### src/rtl/bias_add_bank_pkg.sv
// rtl/bias_add_bank_pkg.sv - shared sizes, saturation limits and FSM encoding for the bias bank
// Contents:
//   DATA_W, N_adder_tree, N_GROUPS, CNT_W  datapath and counter sizes
//   LANE_W, GRP_W, ADDR_W                  derived index widths
//   SAT_MAX, SAT_MIN                       two's-complement clamp limits
//   state_t                                FSM encoding (IDLE=0, RUN=1, DRAIN=2)
package bias_add_bank_pkg;

   localparam int DATA_W       = 18;
   localparam int N_adder_tree = 16;
   localparam int N_GROUPS     = 4;
   localparam int CNT_W        = 16;

   localparam int LANE_W = $clog2(N_adder_tree);
   localparam int GRP_W  = $clog2(N_GROUPS);
   localparam int ADDR_W = $clog2(N_GROUPS * N_adder_tree);

   localparam logic [DATA_W-1:0] SAT_MAX = {1'b0, {(DATA_W-1){1'b1}}};
   localparam logic [DATA_W-1:0] SAT_MIN = {1'b1, {(DATA_W-1){1'b0}}};

   typedef enum logic [1:0] {
      IDLE  = 2'd0,
      RUN   = 2'd1,
      DRAIN = 2'd2
   } state_t;

endpackage

### src/rtl/bias_add_bank_if.sv
// rtl/bias_add_bank_if.sv - input/output beat handshake bundle of the bias bank
// Signals:
//   in_valid, in_ready, in_data              adder-tree sums into the bank
//   out_valid, out_ready, out_data, out_group biased lanes toward the activation buffer
// Modports:
//   master  upstream/downstream side (drives in_*, out_ready)
//   slave   the bias bank itself
interface bias_add_bank_if;
   import bias_add_bank_pkg::*;

   logic                             in_valid;
   logic                             in_ready;
   logic [N_adder_tree*DATA_W-1:0]   in_data;
   logic                             out_valid;
   logic                             out_ready;
   logic [N_adder_tree*DATA_W-1:0]   out_data;
   logic [GRP_W-1:0]                 out_group;

   modport master (
      output in_valid, in_data, out_ready,
      input  in_ready, out_valid, out_data, out_group
   );

   modport slave (
      input  in_valid, in_data, out_ready,
      output in_ready, out_valid, out_data, out_group
   );

endinterface

### src/rtl/bias_sat_lane.sv
// rtl/bias_sat_lane.sv - one lane of add bias, saturate, optional ReLU (combinational)
// Ports:
//   sum_in   in   DATA_W  adder-tree sum (two's complement)
//   bias     in   DATA_W  bias for this lane/group
//   relu_en  in   1       clamp negative results to zero
//   result   out  DATA_W  saturated (and optionally rectified) sum
module bias_sat_lane
   import bias_add_bank_pkg::*;
(
   input  logic [DATA_W-1:0] sum_in,
   input  logic [DATA_W-1:0] bias,
   input  logic              relu_en,
   output logic [DATA_W-1:0] result
);

   logic [DATA_W:0]   wide;
   logic [DATA_W-1:0] sat;

   assign wide = {sum_in[DATA_W-1], sum_in} + {bias[DATA_W-1], bias};

   always_comb begin
      sat = wide[DATA_W-1:0];
      // The extra bit disagrees with the sign bit only when the sum left the DATA_W range;
      // the extra bit then carries the true sign and picks the rail.
      if (wide[DATA_W] != wide[DATA_W-1]) begin
         sat = wide[DATA_W] ? SAT_MIN : SAT_MAX;
      end
      result = (relu_en && sat[DATA_W-1]) ? '0 : sat;
   end

endmodule

### src/rtl/bias_add_bank.sv
// rtl/bias_add_bank.sv - run-time loaded bias bank with 1-stage add/saturate/ReLU stream pipeline
// Ports:
//   clk, rst_n          clock (rising edge), asynchronous active-low reset
//   cfg_we/addr/data    bias write port, entry = group*N_adder_tree+lane
//   relu_en             rectify outputs, sampled on every accepted beat
//   num_pix, start      pixel positions per pass, begin pass (IDLE only)
//   done                1-cycle pulse after the final beat leaves (or after an empty pass)
//   bus                 in_*/out_* beat handshake (slave side)
module bias_add_bank
   import bias_add_bank_pkg::*;
(
   input  logic              clk,
   input  logic              rst_n,
   input  logic              cfg_we,
   input  logic [ADDR_W-1:0] cfg_addr,
   input  logic [DATA_W-1:0] cfg_data,
   input  logic              relu_en,
   input  logic [CNT_W-1:0]  num_pix,
   input  logic              start,
   output logic              done,
   bias_add_bank_if.slave    bus
);

   state_t state_q, state_d;
   logic   done_d;

   logic [GRP_W-1:0]  grp_q;
   logic [CNT_W-1:0]  pix_q;
   logic [CNT_W-1:0]  num_pix_q;
   logic [DATA_W-1:0] bias_q [N_GROUPS][N_adder_tree];

   logic [N_adder_tree*DATA_W-1:0] next_data;
   logic accept;
   logic out_fire;
   logic last_grp;
   logic last_beat;
   logic start_pass;

   // A beat may enter whenever the single output register is empty or emptying this cycle.
   assign bus.in_ready = (state_q == RUN) && (!bus.out_valid || bus.out_ready);
   assign accept       = bus.in_valid && bus.in_ready;
   assign out_fire     = bus.out_valid && bus.out_ready;
   assign last_grp     = (grp_q == GRP_W'(N_GROUPS - 1));
   assign last_beat    = last_grp && (pix_q == num_pix_q - 1'b1);
   assign start_pass   = (state_q == IDLE) && start && (num_pix != '0);

   for (genvar k = 0; k < N_adder_tree; k++) begin : g_lane
      bias_sat_lane u_lane (
         .sum_in  (bus.in_data[DATA_W*k +: DATA_W]),
         .bias    (bias_q[grp_q][k]),
         .relu_en (relu_en),
         .result  (next_data[DATA_W*k +: DATA_W])
      );
   end

   always_ff @(posedge clk or negedge rst_n) begin
      if (!rst_n) begin
         state_q <= IDLE;
         done    <= 1'b0;
      end else begin
         state_q <= state_d;
         done    <= done_d;
      end
   end

   always_comb begin
      state_d = state_q;
      done_d  = 1'b0;
      case (state_q)
         IDLE: begin
            if (start && (num_pix == '0)) begin
               done_d = 1'b1;
            end else if (start) begin
               state_d = RUN;
            end
         end
         RUN: begin
            if (accept && last_beat) begin
               state_d = DRAIN;
            end
         end
         DRAIN: begin
            if (out_fire) begin
               done_d  = 1'b1;
               state_d = IDLE;
            end
         end
         default: state_d = IDLE;
      endcase
   end

   always_ff @(posedge clk or negedge rst_n) begin
      if (!rst_n) begin
         grp_q     <= '0;
         pix_q     <= '0;
         num_pix_q <= '0;
      end else if (start_pass) begin
         grp_q     <= '0;
         pix_q     <= '0;
         num_pix_q <= num_pix;
      end else if (accept) begin
         if (last_grp) begin
            grp_q <= '0;
            pix_q <= pix_q + 1'b1;
         end else begin
            grp_q <= grp_q + 1'b1;
         end
      end
   end

   always_ff @(posedge clk or negedge rst_n) begin
      if (!rst_n) begin
         bus.out_valid <= 1'b0;
         bus.out_data  <= '0;
         bus.out_group <= '0;
      end else if (accept) begin
         bus.out_valid <= 1'b1;
         bus.out_data  <= next_data;
         bus.out_group <= grp_q;
      end else if (bus.out_ready) begin
         bus.out_valid <= 1'b0;
      end
   end

   // A write landing on the entry being read this cycle takes effect for the next read.
   always_ff @(posedge clk or negedge rst_n) begin
      if (!rst_n) begin
         for (int g = 0; g < N_GROUPS; g++) begin
            for (int k = 0; k < N_adder_tree; k++) begin
               bias_q[g][k] <= '0;
            end
         end
      end else if (cfg_we) begin
         bias_q[cfg_addr[ADDR_W-1:LANE_W]][cfg_addr[LANE_W-1:0]] <= cfg_data;
      end
   end

endmodule

### src/flat_wrapper.sv
// flat-port wrapper written by rule: the top's interface ports become plain ports
module bias_add_bank_flat import bias_add_bank_pkg::*;
  (clk, rst_n, cfg_we, cfg_addr, cfg_data, relu_en, num_pix, start, done, bus_in_valid, bus_in_data, bus_out_ready, bus_in_ready, bus_out_valid, bus_out_data, bus_out_group);
  bias_add_bank_if bus_i ();
  input  logic clk;
  input  logic rst_n;
  input  logic cfg_we;
  input  logic [ADDR_W-1:0] cfg_addr;
  input  logic [DATA_W-1:0] cfg_data;
  input  logic relu_en;
  input  logic [CNT_W-1:0] num_pix;
  input  logic start;
  output logic done;
  input wire logic [$bits(bus_i.in_valid)-1:0] bus_in_valid;
  input wire logic [$bits(bus_i.in_data)-1:0] bus_in_data;
  input wire logic [$bits(bus_i.out_ready)-1:0] bus_out_ready;
  output wire logic [$bits(bus_i.in_ready)-1:0] bus_in_ready;
  output wire logic [$bits(bus_i.out_valid)-1:0] bus_out_valid;
  output wire logic [$bits(bus_i.out_data)-1:0] bus_out_data;
  output wire logic [$bits(bus_i.out_group)-1:0] bus_out_group;
  assign bus_i.in_valid = bus_in_valid;
  assign bus_i.in_data = bus_in_data;
  assign bus_i.out_ready = bus_out_ready;
  assign bus_in_ready = bus_i.in_ready;
  assign bus_out_valid = bus_i.out_valid;
  assign bus_out_data = bus_i.out_data;
  assign bus_out_group = bus_i.out_group;
  bias_add_bank u_core (.clk(clk), .rst_n(rst_n), .cfg_we(cfg_we), .cfg_addr(cfg_addr), .cfg_data(cfg_data), .relu_en(relu_en), .num_pix(num_pix), .start(start), .done(done), .bus(bus_i));
endmodule
### config.mk
export PLATFORM = ihp-sg13g2
export DESIGN_NAME = bias_add_bank_flat
export DESIGN_NICKNAME = d
export VERILOG_FILES = /design/src/rtl/bias_add_bank_pkg.sv /design/src/rtl/bias_add_bank_if.sv /design/src/rtl/bias_sat_lane.sv /design/src/rtl/bias_add_bank.sv /design/src/flat_wrapper.sv
export SDC_FILE = /design/constraint.sdc
export NUM_CORES = 2
export LEC_CHECK = 0
export BUFFER_PORTS_ARGS = -buffer_cell sg13g2_buf_4
export CAP_MARGIN = 40
export CORE_ASPECT_RATIO = 0.7
export CORE_UTILIZATION = 55
export CTS_BUF_LIST = sg13g2_buf_4 sg13g2_buf_8 sg13g2_buf_16
export DETAILED_ROUTE_END_ITERATION = 8
export HOLD_SLACK_MARGIN = 0.05
export PLACE_DENSITY_LB_ADDON = 0.05
export SLEW_MARGIN = 10
export SYNTH_ARGS = -nofsm -noshare
export SYNTH_HDL_FRONTEND = slang
export SYNTH_SLANG_ARGS = --single-unit
### constraint.sdc
create_clock -name clk -period 2.8 [get_ports clk]
set_input_delay 0.28 -clock clk [delete_from_list [all_inputs] [get_ports clk]]
set_output_delay 0.28 -clock clk [all_outputs]
set_load 0.01 [all_outputs]
==> Word-level counts from Yosys, hierarchy flattened <==
Index checks and enable logic that the tools add are counted.
{ "word_totals": {"inputBits": 335, "ff_bits": 1480, "output_inout_bits": 293} }
{ "classes": {"muxes": 72, "reduce_logical": 36, "eq_ne": 24, "bitwise_logic": 3, "n_lt_le_gt_ge": 5, "add_sub_neg": 19} }
{ "ops": {"columns": ["op", "count"], "rows": [
  ["1152-bit bitwise mux", 1],
  ["18-bit two-way mux", 49],
  ["288-bit two-way mux", 3],
  ["288-bit binary-select mux with 2-bit select", 1],
  ["288-bit demux with 2-bit select", 1],
  ["18-bit by 18-bit adder with 19-bit output", 16],
  ["18-bit demux with 4-bit select", 1],
  ["16-bit two-way mux", 3],
  ["1-bit logical AND", 26],
  ["16-bit by 1-bit adder with 16-bit output, second input constant", 1],
  ["16-bit equality test", 1],
  ["16-bit logical NOT", 1],
  ["1-bit inequality test", 16],
  ["16-bit nonzero test", 1],
  ["16-bit by 1-bit subtractor with 16-bit output, second input constant", 1],
  ["2-bit two-way mux", 7],
  ["3-bit greater-or-equal comparator, second input constant", 2],
  ["2-bit inequality test, second input constant", 3],
  ["2-bit NOT with 3-bit output", 2],
  ["2-bit one-hot mux with 3 select lines", 1],
  ["2-bit nonzero test", 3],
  ["5-bit greater-or-equal comparator, second input constant", 1],
  ["5-bit by 1-bit < comparator with 1-bit output, second input constant", 1],
  ["4-bit NOT with 5-bit output", 1],
  ["other kinds (12)", 16]
]} }

==> Logic depth before layout (Yosys ltp) <==
{ "depth": {"depth_word": 9, "mapped_depth": 26} }

==> Modules after synthesis <==
A second synthesis with hierarchy kept.
{ "hier_totals": {"cells_unflattened": 6505, "hier_area_um2": 143052.0} }
{ "by_module_without_submodules": {"columns": ["module", "n_inst", "cells_per_inst", "area_per_inst_um2"], "rows": [
  ["bias_add_bank", 1, 3888, 115887.5],
  ["bias_sat_lane at u_core.g_lane[0].u_lane ...", 15, 164, 1701.9],
  ["bias_sat_lane at u_core.g_lane[9].u_lane", 1, 157, 1636.4]
]} }

==> Least setup slack after synthesis <==
OpenSTA, ideal clock, no wires.
{ "synth_path": {"path_kind": "register to register", "start": "register u_core.grp_q[0]", "end": "register u_core.bus.out_data[38] (netlist name)", "stages_incl_launch_ff": 24, "slack_ns": 0.042, "setup_time_ns": 0.119, "period_less_slack_ns": 2.758, "required_ns": 2.681, "t_arrival_ns": 2.639, "cell_sequence": "dfrbpq_1 buf_16 buf_16 buf_16 buf_16 buf_16 buf_16 buf_16 buf_16 buf_8 buf_8 buf_8 buf_8 buf_8 mux4_1 nand2b_2 a221oi_1 o21ai_1 buf_2 o21ai_1 a21o_2 buf_8 a21oi_1 a21o_1"} }
{ "synth_between": {"elab_chain_len": 9, "word_cells_on_any_way": 10} }
{ "synth_lines": {"columns": ["element", "line_no", "source"], "rows": [
  ["start, declared", "bias_add_bank.sv:27", "logic [GRP_W-1:0] grp_q;"],
  ["start signal, assigned", "bias_add_bank.sv:106", "grp_q <= grp_q + 1'b1;"],
  ["2-bit NOT with 3-bit output (not written as such) *", "bias_add_bank.sv:50", ".bias (bias_q[grp_q][k]),"],
  ["288-bit binary-select mux with 2-bit select *", "bias_add_bank.sv:50", null],
  ["288-bit two-way mux * (2 in a row)", null, null],
  ["18-bit by 18-bit adder with 19-bit output *", "bias_sat_lane.sv:19", "assign wide = {sum_in[DATA_W-1], sum_in} + {bias[DATA_W-1], bias};"],
  ["18-bit two-way mux or 1-bit inequality test (tied branches)", "bias_sat_lane.sv:26, bias_sat_lane.sv:25", null],
  ["18-bit two-way mux *", "bias_sat_lane.sv:25", "if (wide[DATA_W] != wide[DATA_W-1]) begin"],
  ["1-bit logical AND", "bias_sat_lane.sv:28", "result = (relu_en && sat[DATA_W-1]) ? '0 : sat;"],
  ["18-bit two-way mux *", "bias_sat_lane.sv:28", null]
]} }
Mark *: on every way between the ends. The rest lies on a longest branch, timed or not. The select of a mux whose other input is x is not followed.
A chain may end at the register's enable or synchronous reset.

==> Worst setup path after layout <==
{ "layout_path": {"start": "register u_core.grp_q[0]", "end": "register u_core.bus.out_data[81] (netlist name)"} }
{ "layout_between": {"elab_chain_len": 9, "word_cells_on_any_way": 10} }
{ "layout_lines": {"columns": ["element", "line_no"], "rows": [
  ["2-bit NOT with 3-bit output (not written as such) *", "bias_add_bank.sv:50"],
  ["288-bit binary-select mux with 2-bit select *", "bias_add_bank.sv:50"],
  ["288-bit two-way mux * (2 in a row)", null],
  ["18-bit by 18-bit adder with 19-bit output *", "bias_sat_lane.sv:19"],
  ["18-bit two-way mux or 1-bit inequality test (tied branches)", "bias_sat_lane.sv:26, bias_sat_lane.sv:25"],
  ["18-bit two-way mux *", "bias_sat_lane.sv:25"],
  ["1-bit logical AND", "bias_sat_lane.sv:28"],
  ["18-bit two-way mux *", "bias_sat_lane.sv:28"]
]} }
Marks and branches as above.

==> summary.md <==
| Metric | Value |
|---|---|
| Layout fillers | 11700 |
| Worst min-delay path endpoint | u_core.bus.out_data[250] |
| Die boundary width | 653 µm |
| Mapped Area | 0.147 mm² |
| Static leakage | 6920 nW |
| Most common library cells after synthesis | 1480 x sg13g2_dfrbpq_1, 1187 x sg13g2_mux2_1, 654 x sg13g2_buf_1 |
| Warning count from the yosys run | 1 |
| Die Height | 467 µm |
| Share of cells above drive strength 1 | 0.159 |
| Seq pwr share | 0.443 |
| Count of vias placed by the detailed router | 59800 |
| Library cell occupying the most area in the post-synthesis netlist | sg13g2_dfrbpq_1 |
| Top-count cell post-synth | sg13g2_dfrbpq_1 |
| Instance count along the most critical hold path | 5 |
| Maximum number of pins on one net before global-route repair | 17 |
| Distinct cell type count of the synthesized netlist | 41 |
| Master cell of the clock root buffer | sg13g2_buf_16 |
| Part of the total power dissipated in the clock network | 0.235 |
| Setup WS post-layout | -195 ps |
| Share of power burned in combinational logic | 0.322 |
| Gr ovfl total | 0 |
| Switching power | 19.9 mW |
| Clock buffer count from CTS | 234 |
| CTS H-Tree Depth | 5 |
| Internal power of the cells | 61.1 mW |
| CTS tree | built |
| Cell Rows | 113 |
| Pins over their fanout limit | 2 |
| Seq/Total Area, Yosys | 0.494 |
| Half-perimeter wire length after placement | 267 mm |
| Post-Syn Instances | 7229 |
| Final period util | 1.07 |
| Count of clock tree sinks | 1480 |
| Final total power | 81.0 mW |
| Total track usage | 0.138 |
| Hold Fails Final Rpt | 0 |
| Total I/O pin count | 628 |
| FF-to-FF Start | u_core.grp_q[0] |
| Actual slew at the worst max-slew pin | 620 ps |
| Peak ir drop on the vdd network | 10.8 mV |
| Vias in the first global route | 62400 |
| WP data required | 3120 ps |
| Leading cell types by total area after synthesis | sg13g2_dfrbpq_1 49%, sg13g2_mux2_1 15%, sg13g2_mux4_1 7.4% |
| Crit path DAT | 3320 ps |
| Std-Cell Core Area | 0.264 mm² |
| Kind of critical path | flop to flop |
| Critical Path Sink Type | flop |
| Length of the first detailed-routing pass in iterations | 5 |
| Max-cap violation count | 0 |
| Post-route core utilization | 0.670 |
| Most frequent cell on the critical path | sg13g2_buf_1 |
| Worst Setup Start Kind | flop |
| Yosys reg bits | 1480 |
| Result of the run | finished with violations |
| Final net count | 9434 |
| Tapcells | 0 |
| Total power density per cell area | 459 mW/mm² |
| Wire length of the first global-routing pass | 491 mm |
| Area growth syn-to-layout | 20.3% |
| Routed Antenna Nets | 0 |
| Top achievable clock speed | 0.334 GHz |
| Total Die Area | 0.305 mm² |
| Number of cells on the worst reg-to-reg path | 30 |
| Endpoint of the worst-slack reg-to-reg timing path | u_core.bus.out_data[81] |
| Avg Cell Area, Syn | 20.3 µm² |
| Net switching fraction of the power | 0.246 |
| Register-to-register setup slack | -190 ps |
| Detailed-route vias per instance | 6.56 |
| Min cycle time layout | 2990 ps |
| Number of buffers added on ports | 627 |
| Violated checks | max-fanout violations, negative setup slack |
| Total wire length after detailed routing | 339 mm |
| RSZ-0062 raised after global routing | yes |
| Remaining DRCs | 0 |
| Remaining max-slew budget at the tightest pin | 0.753 |
| Initial core utilization | 0.557 |
| Worst min path class | primary input to flop |
| Total count of max-transition violations in the final report | 0 |
| CP max FO | 7 |
| Worst clock skew on the final layout | 20.1 ps |
| Number of design-rule violations left by the first detailed-router iteration | 3203 |
| Number of failing setup endpoints in the final timing report | 166 |
| Highest cell delay on the worst timing path | 300 ps |
| Hold slack | 162 ps |
| Primary FF master, synth | sg13g2_dfrbpq_1 |
| Avg WL per Cell | 37.3 µm |
| Post-Syn Nets | 7564 |
| Clock transition at the register clock pins on the worst setup and hold paths after CTS | 30 ps |
| Antenna violations before repair | 4 |
| Cell at the slowest stage of the critical path | sg13g2_mux4_1 |
| Beginning of the worst hold path | bus_in_data[250] |
| Buffers from clock root to sink, at most | 4 |
| Clock latency on the worst-skew pair | 450 ps |
| Weighted congestion at the end of routability-driven global placement | 0.529 |
| Portion of synthesized cell area occupied by the leading cell type | 0.494 |
-- placed cells by master (no fill, tap or decap), types with 46 or more instances in the layout --
cell / netlist / final
sg13g2_buf_1: 654 / 1512
sg13g2_dfrbpq_1: 1480 / 1479
sg13g2_mux2_1: 1187 / 1187
sg13g2_buf_4: 68 / 698
sg13g2_o21ai_1: 424 / 424
sg13g2_nor2_1: 436 / 421
sg13g2_nand2_1: 425 / 400
sg13g2_xnor2_1: 375 / 375
sg13g2_mux4_1: 285 / 285
sg13g2_buf_16: 24 / 273
sg13g2_a21oi_1: 292 / 239
sg13g2_inv_1: 197 / 195
sg13g2_buf_2: 140 / 161
sg13g2_and2_1: 146 / 143
sg13g2_nand3_1: 141 / 141
sg13g2_xor2_1: 124 / 124
sg13g2_or2_1: 112 / 112
sg13g2_a21o_1: 113 / 112
sg13g2_buf_8: 68 / 103
sg13g2_dlygate4sd3_1: 0 / 82
sg13g2_a22oi_1: 78 / 78
sg13g2_a21oi_2: 17 / 70
sg13g2_a221oi_1: 68 / 68
sg13g2_nor3_1: 94 / 65
sg13g2_nand2b_1: 56 / 53
sg13g2_nor3_2: 17 / 46
-- critical path, delay by kind of cell (launching register included) --
family,cells,cell delay [ps]
multiplexers,1,300
buffers and inverters,20,1520
AO/OA/AOI/OAI,4,450
AND/OR/NAND/NOR,4,280
XOR/XNOR,1,100
flip-flops,1,210
-- state kept, by name (all words and copies together) (netlist names) --
name	cells
u_core.bus.out_group	2
u_core.bus.out_valid	1
u_core.grp_q	2
u_core.bias_q	1152
u_core.num_pix_q	16
u_core.done	1
u_core.bus.out_data	288
u_core.state_q	2
u_core.pix_q	16
-- worst max-delay path by stage --
stage,startpoint,end,slack [ps],cells after the start
after floorplan,u_core.grp_q[0],u_core.bus.out_data[38],40,23
after global placement,u_core.grp_q[1],u_core.bus.out_data[101],-90,20
after detailed placement,u_core.grp_q[0],u_core.bus.out_data[88],-380,20
after CTS,u_core.grp_q[0],u_core.bus.out_data[219],-40,18
after global routing,u_core.grp_q[0],u_core.bus.out_data[130],-460,30
final,u_core.grp_q[0],u_core.bus.out_data[81],-190,30
-- metal layers --
metal	routed length [µm]	GRT usage	up-vias
Metal3	165000	0.246	1184
Metal1	-	-	30100
Metal4	8340	0.00175	13
Metal2	166000	0.309	28500
Metal5	106	0	-
-- cell families after synthesis --
| group | count (synthesis) | share of synthesized area |
|---|---|---|
| AO/OA/AOI/OAI | 994 | 0.0684 |
| multiplexers | 1472 | 0.221 |
| XOR/XNOR | 499 | 0.0493 |
| flip-flops | 1480 | 0.494 |
| AND/OR/NAND/NOR | 1633 | 0.0945 |
| buffers and inverters | 1151 | 0.0733 |
-- power groups by stage --
stage | logic [mW] | registers, mW | clock network, mW
floorplan | 16.4 | 35.7 | 0
global placement | 23.7 | 36.0 | 0
detailed placement | 24.1 | 36.1 | 0
CTS | 24.6 | 35.9 | 19.0
global route | 28.0 | 36.2 | 19.8
finish | 26.1 | 35.9 | 19.1
-- timing repair --
action / in CTS / in global routing
setup buffers: 101 / 185
gates resized for setup: 47 / 271
pin swaps: 60 / 266
endpoints found under the hold margin: 132 / 1
hold buffers: 81 / 1
endpoints found under the setup margin: 266 / 285
-- area by class of cell --
cell class,count,area [µm²],area share
sequential,1480,72500,0.410
multi-input combinational,4598,64300,0.364
timing repair buffer,2588,27800,0.157
clock buffer,241,10900,0.0619
inverter,197,1080,0.00611
antenna,3,16.3,0.0000924
-- metrics by stage --
step                instances  setup TNS, ps  worst slack [ps]  cell area [µm²]
detailed placement       8505         -32180              -383           160000
CTS                      8928           -902             -44.3           173000
finish                   9107         -13910              -195           177000
floorplan                7229              0              41.6           147000
global route             9104         -71640              -463           177000
global placement         8504          -7680             -85.5           160000
(Power assumes the default switching activity.)
